### config.mk
export PLATFORM = ihp-sg13g2
export DESIGN_NAME = mlx_frame_sequencer
export DESIGN_NICKNAME = d
export VERILOG_FILES = /design/src/rtl/mlx_frame_sequencer.sv
export SDC_FILE = /design/constraint.sdc
export NUM_CORES = 1
export LEC_CHECK = 0
export ABC_AREA = 0
export BUFFER_PORTS_ARGS = -buffer_cell sg13g2_buf_4
export CAP_MARGIN = 40
export CORE_MARGIN = 25
export CORE_UTILIZATION = 25
export CTS_CLUSTER_DIAMETER = 150
export DETAILED_ROUTE_END_ITERATION = 16
export MAX_ROUTING_LAYER = Metal4
export SLEW_MARGIN = 10
export SYNTH_ARGS = -nofsm -noshare
export SYNTH_HDL_FRONTEND = slang
export SYNTH_SLANG_ARGS = --single-unit
### constraint.sdc
create_clock -name clk -period 2.45 [get_ports clk]
set_clock_uncertainty 0.15 [all_clocks]
set_input_delay 0.735 -clock clk [delete_from_list [all_inputs] [get_ports clk]]
set_output_delay 0.735 -clock clk [all_outputs]
set_load 0.01 [all_outputs]
### src/rtl/mlx_frame_sequencer.sv
// MLX90640 full-frame readout sequencer: polls status, streams RAM words to the
// frame buffer, then clears the data-ready flag through the shared I2C master.
//
// state     | meaning
// ----------+------------------------------------------------------------
// IDLE      | waiting for start
// POLL_REQ  | status read presented to the I2C master
// POLL_WAIT | status read outstanding
// GAP       | idle spacing before the next status poll
// READ_REQ  | RAM word read presented
// READ_WAIT | RAM word read outstanding; response streams out as a pixel
// CLR_REQ   | status write (data-ready cleared) presented
// CLR_WAIT  | status write outstanding; frame_done follows its response
module mlx_frame_sequencer #(
   parameter logic [6:0]  DEV_ADDR    = 7'h33,
   parameter logic [15:0] RAM_BASE    = 16'h0400,
   parameter int unsigned WORDS       = 832,
   parameter logic [15:0] STATUS_ADDR = 16'h8000,
   parameter int unsigned POLL_GAP    = 2000,
   parameter int unsigned RSP_TIMEOUT = 100000
) (
   input  logic        clk,
   input  logic        rst_n,
   input  logic        start,
   input  logic        abort,
   output logic        cmd_valid,
   input  logic        cmd_ready,
   output logic        cmd_write,
   output logic [6:0]  cmd_dev,
   output logic [15:0] cmd_reg,
   output logic [15:0] cmd_wdata,
   input  logic        rsp_valid,
   input  logic [15:0] rsp_data,
   input  logic        rsp_nack,
   output logic        pix_valid,
   output logic [9:0]  pix_index,
   output logic [15:0] pix_data,
   output logic        subpage,
   output logic        busy,
   output logic        frame_done,
   output logic        error
);

   localparam int TW = (RSP_TIMEOUT > 1) ? $clog2(RSP_TIMEOUT) : 1;
   localparam int GW = (POLL_GAP > 1) ? $clog2(POLL_GAP) : 1;
   localparam logic [TW-1:0] TMO_LOAD = TW'(RSP_TIMEOUT - 1);
   localparam logic [GW-1:0] GAP_LOAD = GW'(POLL_GAP - 1);
   localparam logic [9:0]    LAST_IDX = 10'(WORDS - 1);

   typedef enum logic [2:0] {
      IDLE, POLL_REQ, POLL_WAIT, GAP, READ_REQ, READ_WAIT, CLR_REQ, CLR_WAIT
   } state_t;

   state_t        state_q, state_d;
   logic [9:0]    idx_q, idx_d;
   logic [15:0]   status_q, status_d;
   logic          subpage_q, subpage_d;
   logic [TW-1:0] tmo_q, tmo_d;
   logic [GW-1:0] gap_q, gap_d;
   logic          abort_q, abort_d;
   logic          done_q, done_d;
   logic          in_wait;

   always_ff @(posedge clk or negedge rst_n) begin
      if (!rst_n) begin
         state_q   <= IDLE;
         idx_q     <= '0;
         status_q  <= '0;
         subpage_q <= 1'b0;
         tmo_q     <= '0;
         gap_q     <= '0;
         abort_q   <= 1'b0;
         done_q    <= 1'b0;
      end else begin
         state_q   <= state_d;
         idx_q     <= idx_d;
         status_q  <= status_d;
         subpage_q <= subpage_d;
         tmo_q     <= tmo_d;
         gap_q     <= gap_d;
         abort_q   <= abort_d;
         done_q    <= done_d;
      end
   end

   always_comb begin
      state_d   = state_q;
      idx_d     = idx_q;
      status_d  = status_q;
      subpage_d = subpage_q;
      tmo_d     = tmo_q;
      gap_d     = gap_q;
      abort_d   = abort_q;
      done_d    = 1'b0;
      cmd_valid = 1'b0;
      cmd_write = 1'b0;
      cmd_dev   = '0;
      cmd_reg   = '0;
      cmd_wdata = '0;
      pix_valid = 1'b0;
      pix_index = '0;
      pix_data  = '0;
      error     = 1'b0;
      in_wait   = (state_q == POLL_WAIT) || (state_q == READ_WAIT) || (state_q == CLR_WAIT);

      case (state_q)
         IDLE: begin
            if (start && !abort) state_d = POLL_REQ;
         end
         POLL_REQ, READ_REQ, CLR_REQ: begin
            cmd_valid = 1'b1;
            cmd_dev   = DEV_ADDR;
            if (state_q == READ_REQ) begin
               cmd_reg = RAM_BASE + {6'd0, idx_q};
            end else begin
               cmd_reg = STATUS_ADDR;
            end
            if (state_q == CLR_REQ) begin
               cmd_write = 1'b1;
               cmd_wdata = status_q & 16'hFFF7;
            end
            // An abort coinciding with acceptance still owes us a response.
            if (cmd_ready) begin
               tmo_d   = TMO_LOAD;
               abort_d = abort;
               case (state_q)
                  POLL_REQ: state_d = POLL_WAIT;
                  READ_REQ: state_d = READ_WAIT;
                  default:  state_d = CLR_WAIT;
               endcase
            end else if (abort) begin
               state_d = IDLE;
            end
         end
         GAP: begin
            if (abort) begin
               state_d = IDLE;
            end else if (gap_q == '0) begin
               state_d = POLL_REQ;
            end else begin
               gap_d = gap_q - GW'(1);
            end
         end
         default: ;
      endcase

      if (in_wait) begin
         if (rsp_valid && rsp_nack) begin
            error   = 1'b1;
            state_d = IDLE;
         end else if (rsp_valid) begin
            if (abort_q || abort) begin
               state_d = IDLE;
            end else begin
               case (state_q)
                  POLL_WAIT: begin
                     if (rsp_data[3]) begin
                        status_d  = rsp_data;
                        subpage_d = rsp_data[0];
                        idx_d     = '0;
                        state_d   = READ_REQ;
                     end else begin
                        gap_d   = GAP_LOAD;
                        state_d = GAP;
                     end
                  end
                  READ_WAIT: begin
                     pix_valid = 1'b1;
                     pix_index = idx_q;
                     pix_data  = rsp_data;
                     if (idx_q == LAST_IDX) begin
                        state_d = CLR_REQ;
                     end else begin
                        idx_d   = idx_q + 10'd1;
                        state_d = READ_REQ;
                     end
                  end
                  default: begin
                     done_d  = 1'b1;
                     state_d = IDLE;
                  end
               endcase
            end
         end else if (tmo_q == '0) begin
            error   = 1'b1;
            state_d = IDLE;
         end else begin
            tmo_d = tmo_q - TW'(1);
            if (abort) abort_d = 1'b1;
         end
      end

      if (state_d == IDLE) abort_d = 1'b0;
   end

   assign subpage    = subpage_q;
   assign busy       = (state_q != IDLE);
   assign frame_done = done_q;

endmodule

==> summary.log <==
qor: floorplanning.row_count 42
qor: floorplanning.core 25830 um2
qor: clock_network.max-clock-path-buffers 2
qor: placed_design.gp_routability_congestion 0.6561
qor: flow_run.drv.max_cap_violation_count 0
qor: timing.timing_limited_maximum_frequency 0.4211 GHz
qor: critical_path.critical-path-max-stage-delay 0.19 ns
qor: clock_network.h_tree_depth 4
qor: finish.post_route_cells_drive_above_1_share 22.24%
qor: grt.grt_pass1_wl 23260 um
qor: floorplanning.die_w 213.2 um
qor: yosys.synth.mux.area_fraction 7.359%
qor: grt.gr-usage-all-layers 6.226%
qor: timing.layout_setup_ws 0.07519 ns
qor: critical_path.worst_ep_required_time 1.56 ns
qor: status.violations_in_the_final_reports fanout limit
qor: clock_network.ctsRootBufferMaster buf_8
qor: clock_network.tritoncts_sinks 58
qor: yosys.synth_instances 427
qor: detailed_routing.ant_nets_after_route 0
qor: placed_design.pre_cts_slack -0.05782 ns
qor: critical_path.worstPathArrival 1.49 ns
qor: pwr.gate_power_share 12.4%
qor: timing.timing_hold_violations_final 0
qor: yosys.fraction_of_the_mapped_netlist_area_in_compound_gates 10.46%
qor: detailed_routing.post-route-drc-count 0
qor: critical_path.crit_path_leading_delay_family simple AND/OR/NAND/NOR gates
qor: timing.fin_crit 2.375 ns
qor: critical_path.critical_path_buf_inv_count 4
qor: yosys.mappedNetlistArea 6657 um2
qor: critical_path.criticalPathCategory in -> out
qor: min_path.min_path_type reg -> reg
qor: grt.globalRouteOverflowTotal 0
qor: timing.max_fanout_violation_count 1
qor: grt.initial_antenna_violation_count 0
qor: yosys.synth_xor_xnor_area_share 0.4361%
qor: floorplanning.initial_core_util 25.77%
qor: floorplanning.io_pins 95
qor: clock_network.insertion_delay_of_the_later_clocked_pin_in_the_worst_skew_pair 0.29 ns
qor: detailed_routing.detail_route.vias_per_cell 6.071
qor: timing.rsz0062_at_grt no
qor: finish.area.growth.synth_to_final 28.02%
qor: critical_path.maximum_fanout_along_the_worst_path 5
qor: pwr.switching_power 0.6491 mW
qor: timing.layout_worst_path_cycle_share 96.93%
qor: grt.grt_start_max_net_pins 17
qor: finish.fin_nets 554
qor: status.outcome finished, violations left
qor: floorplanning.well_tap_count 0
qor: pwr.seq_power_share 47.9%
qor: yosys.average_cell_area_after_synthesis 15.59 um2
qor: detailed_routing.metal4_length 206 um
qor: finish.final_core_utilization 32.99%
qor: finish.antenna-diode-count 0
qor: critical_path.critical-path-top-cell-by-count buf_4
qor: timing.worst_slew_margin_rel 84.20%
qor: placed_design.placed_cells_incl_taps 512
qor: yosys.synth_comb_area_leader simple AND/OR/NAND/NOR gates
qor: floorplanning.dieHeight 213.2 um
qor: timing.fin_worst_hold_slack 0.1607 ns
qor: timing.worst_pin_slew 0.3961 ns
qor: finish.final-instance-count-excl-fill 535
qor: timing.setup_violations 0
qor: clock_network.cts_inserted_buffers 17
qor: critical_path.critical_path.cell_chain buf_4 -> or2_1 -> or3_1 -> inv_4 -> buf_1 -> and2_1 -> buf_4
qor: clock_network.holdBufCountCts 0
qor: critical_path.crit_slowest_cell or3_1
qor: clock_network.clock_tree_from_tritoncts built
qor: detailed_routing.routedWlPerCell 28.19 um
qor: yosys.synth.distinct_cells 37
qor: detailed_routing.wirelength 15080 um
qor: yosys.synth.yosys.warnings 1
qor: clock_network.cts.reportedPaths.clkPinSlew 0.03 ns
qor: grt.via_count_of_the_first_global_routing_pass 3392
qor: detailed_routing.route.layer.metal2.wl 8469 um
qor: pwr.netSwitchingFraction 19.24%
qor: pwr.peak_supply_drop 10230 uV
qor: timing.timing.setup.tns 0 ns
qor: yosys.yosys.area_share.simple 30.04%
qor: critical_path.start_kind input pin
qor: pwr.power_leakage 1143 nW
qor: detailed_routing.initialDrtViolationCount 148
qor: detailed_routing.drt_first_pass_iters 4
qor: critical_path.kind_of_capture_point_of_the_worst_setup_path output pin
qor: pwr.internal_power 2.724 mW
qor: yosys.synth.ff_latch_count 58
qor: yosys.synth-seq-area-share 42.68%
qor: detailed_routing.routed-via-count 3248
qor: placed_design.placement.io_buffers 86
qor: timing.final_max_slew_viol_count 0
qor: placed_design.dp_hpwl 12220 um
qor: floorplanning.die_area 45450 um2
qor: pwr.power_density 396.0 nW/um2
qor: pwr.clockPowerShare 39.7%
qor: detailed_routing.metal3_wire_len 6403 um
synthesized netlist by cell type:
master,n,area [um2]
and4_1,5,72.58
nor4_1,4,43.55
or2_1,8,72.58
or3_2,1,14.52
dfrbpq_1,58,2841
nor3_1,7,63.50
nor4_2,4,87.09
or2_2,1,10.89
a221oi_1,5,72.58
or4_1,7,101.6
nand3_1,24,217.7
nand2_1,27,196.0
nand2_2,2,21.77
nor2_2,1,10.89
nand2b_1,18,163.3
o21ai_1,29,263.1
and2_1,61,553.4
nor3_2,1,16.33
buf_2,9,81.65
nand4_1,1,10.89
buf_4,15,217.7
nor2b_1,7,63.50
inv_1,17,92.53
nand3b_1,2,25.40
tielo,1,7.258
nor2_1,19,137.9
a21oi_1,16,145.2
mux2_1,27,489.9
a21o_1,9,114.3
xnor2_1,2,29.03
a22oi_1,8,86.79
and3_1,7,88.91
or3_1,1,12.70
a21oi_2,1,14.52
buf_1,18,130.6
buf_8,3,70.76
nand2b_2,1,14.52
final cells by class:
cell class                 count  area [um2]
tie                            8       58.06
fill                        1681       17310
timing repair buffer         123        1528
inverter                      17       97.98
multi-input combinational    306        3215
clock buffer                  17       749.3
sequential                    58        2841
clock inverter                 6       32.66
registers in the layout, indices dropped and copies added (netlist names):
register / cells
tmo_q: 17
gap_q: 11
status_q: 15
frame_done: 1
state_q: 3
idx_q: 10
abort_q: 1
power by group through the flow:
stage | Combinational [mW] | Sequential (mW) | Clock (mW)
floorplan | 0.326 | 1.59 | 0
global placement | 0.411 | 1.62 | 0
detailed placement | 0.418 | 1.63 | 0
CTS | 0.424 | 1.62 | 1.36
global route | 0.463 | 1.63 | 1.40
finish | 0.418 | 1.62 | 1.34
worst register-to-register path, stage delays in order (launching register included):
cell      delay (ns)
dfrbpq_1        0.26
nand3b_1        0.21
or3_1           0.24
buf_1           0.11
a221oi_1        0.16
buf_1           0.20
and3_1          0.15
mux2_1          0.09
cell usage in the layout (no fill, tap or decap), types with 2 or more instances in the layout:
cell type	n
dfrbpq_1	58
a22oi_1	8
nand2_1	27
a21o_1	9
and3_1	7
nor3_1	7
nand3b_1	2
inv_1	22
nand2_2	2
nand2b_1	18
a221oi_1	5
or2_1	8
a21oi_1	16
nor4_1	4
nor2_1	19
nand3_1	24
nor4_2	4
o21ai_1	29
buf_4	87
mux2_1	27
or4_1	7
nor2b_1	7
buf_2	2
buf_1	34
xnor2_1	2
tielo	8
buf_16	16
and2_1	61
and4_1	5
logic make-up (layout without fill, tap and decap cells):
family          after synthesis  count (layout)
xor+xnor                      2               2
mux                          27              27
flops                        58              58
compound gates               68              68
buf+inv                      62             163
other cells                   1               8
simple gates                209             209
metal layers:
| layer | share of wire [%] | GRT usage, % | vias up |
|---|---|---|---|
| Metal2 | 56 | 11.63 | 1496 |
| Metal1 | - | - | 1697 |
| Metal4 | 1.4 | 0 | 0 |
| Metal5 | 0 | - | - |
| Metal3 | 42 | 6.866 | 55 |
worst paths after layout:
kind                                      start                      end  slack [ns]  cells past startpoint
hold / removal                abort_q$_DFF_PN0_        abort_q$_DFF_PN0_        0.16                      2
setup reg to reg           state_q[2]$_DFF_PN0_     idx_q[5]$_DFFE_PN0P_        0.74                      7
setup / recovery                          abort              pix_data[3]        0.08                      7
hold reg to reg               abort_q$_DFF_PN0_        abort_q$_DFF_PN0_        0.16                      2
min in group asynchronous                 rst_n     idx_q[4]$_DFFE_PN0P_        0.49                      1
max in group asynchronous                 rst_n  status_q[5]$_DFFE_PN0P_        1.11                      3
per-stage QoR:
step	power [mW]	instance area, um2
after global placement	2.031	7728
after detailed placement	2.046	7728
final	3.374	8522
after global routing	3.499	8522
after CTS	3.403	8511
after floorplan	1.919	6708
what timing repair did:
action                                  4_1_cts  5_1_grt
endpoints found under the hold margin         0        0
resized for setup                             1        3
endpoints found under the setup margin       24       23
setup buffers                                 0        0
Note: power is estimated with default switching activity, not from simulation.
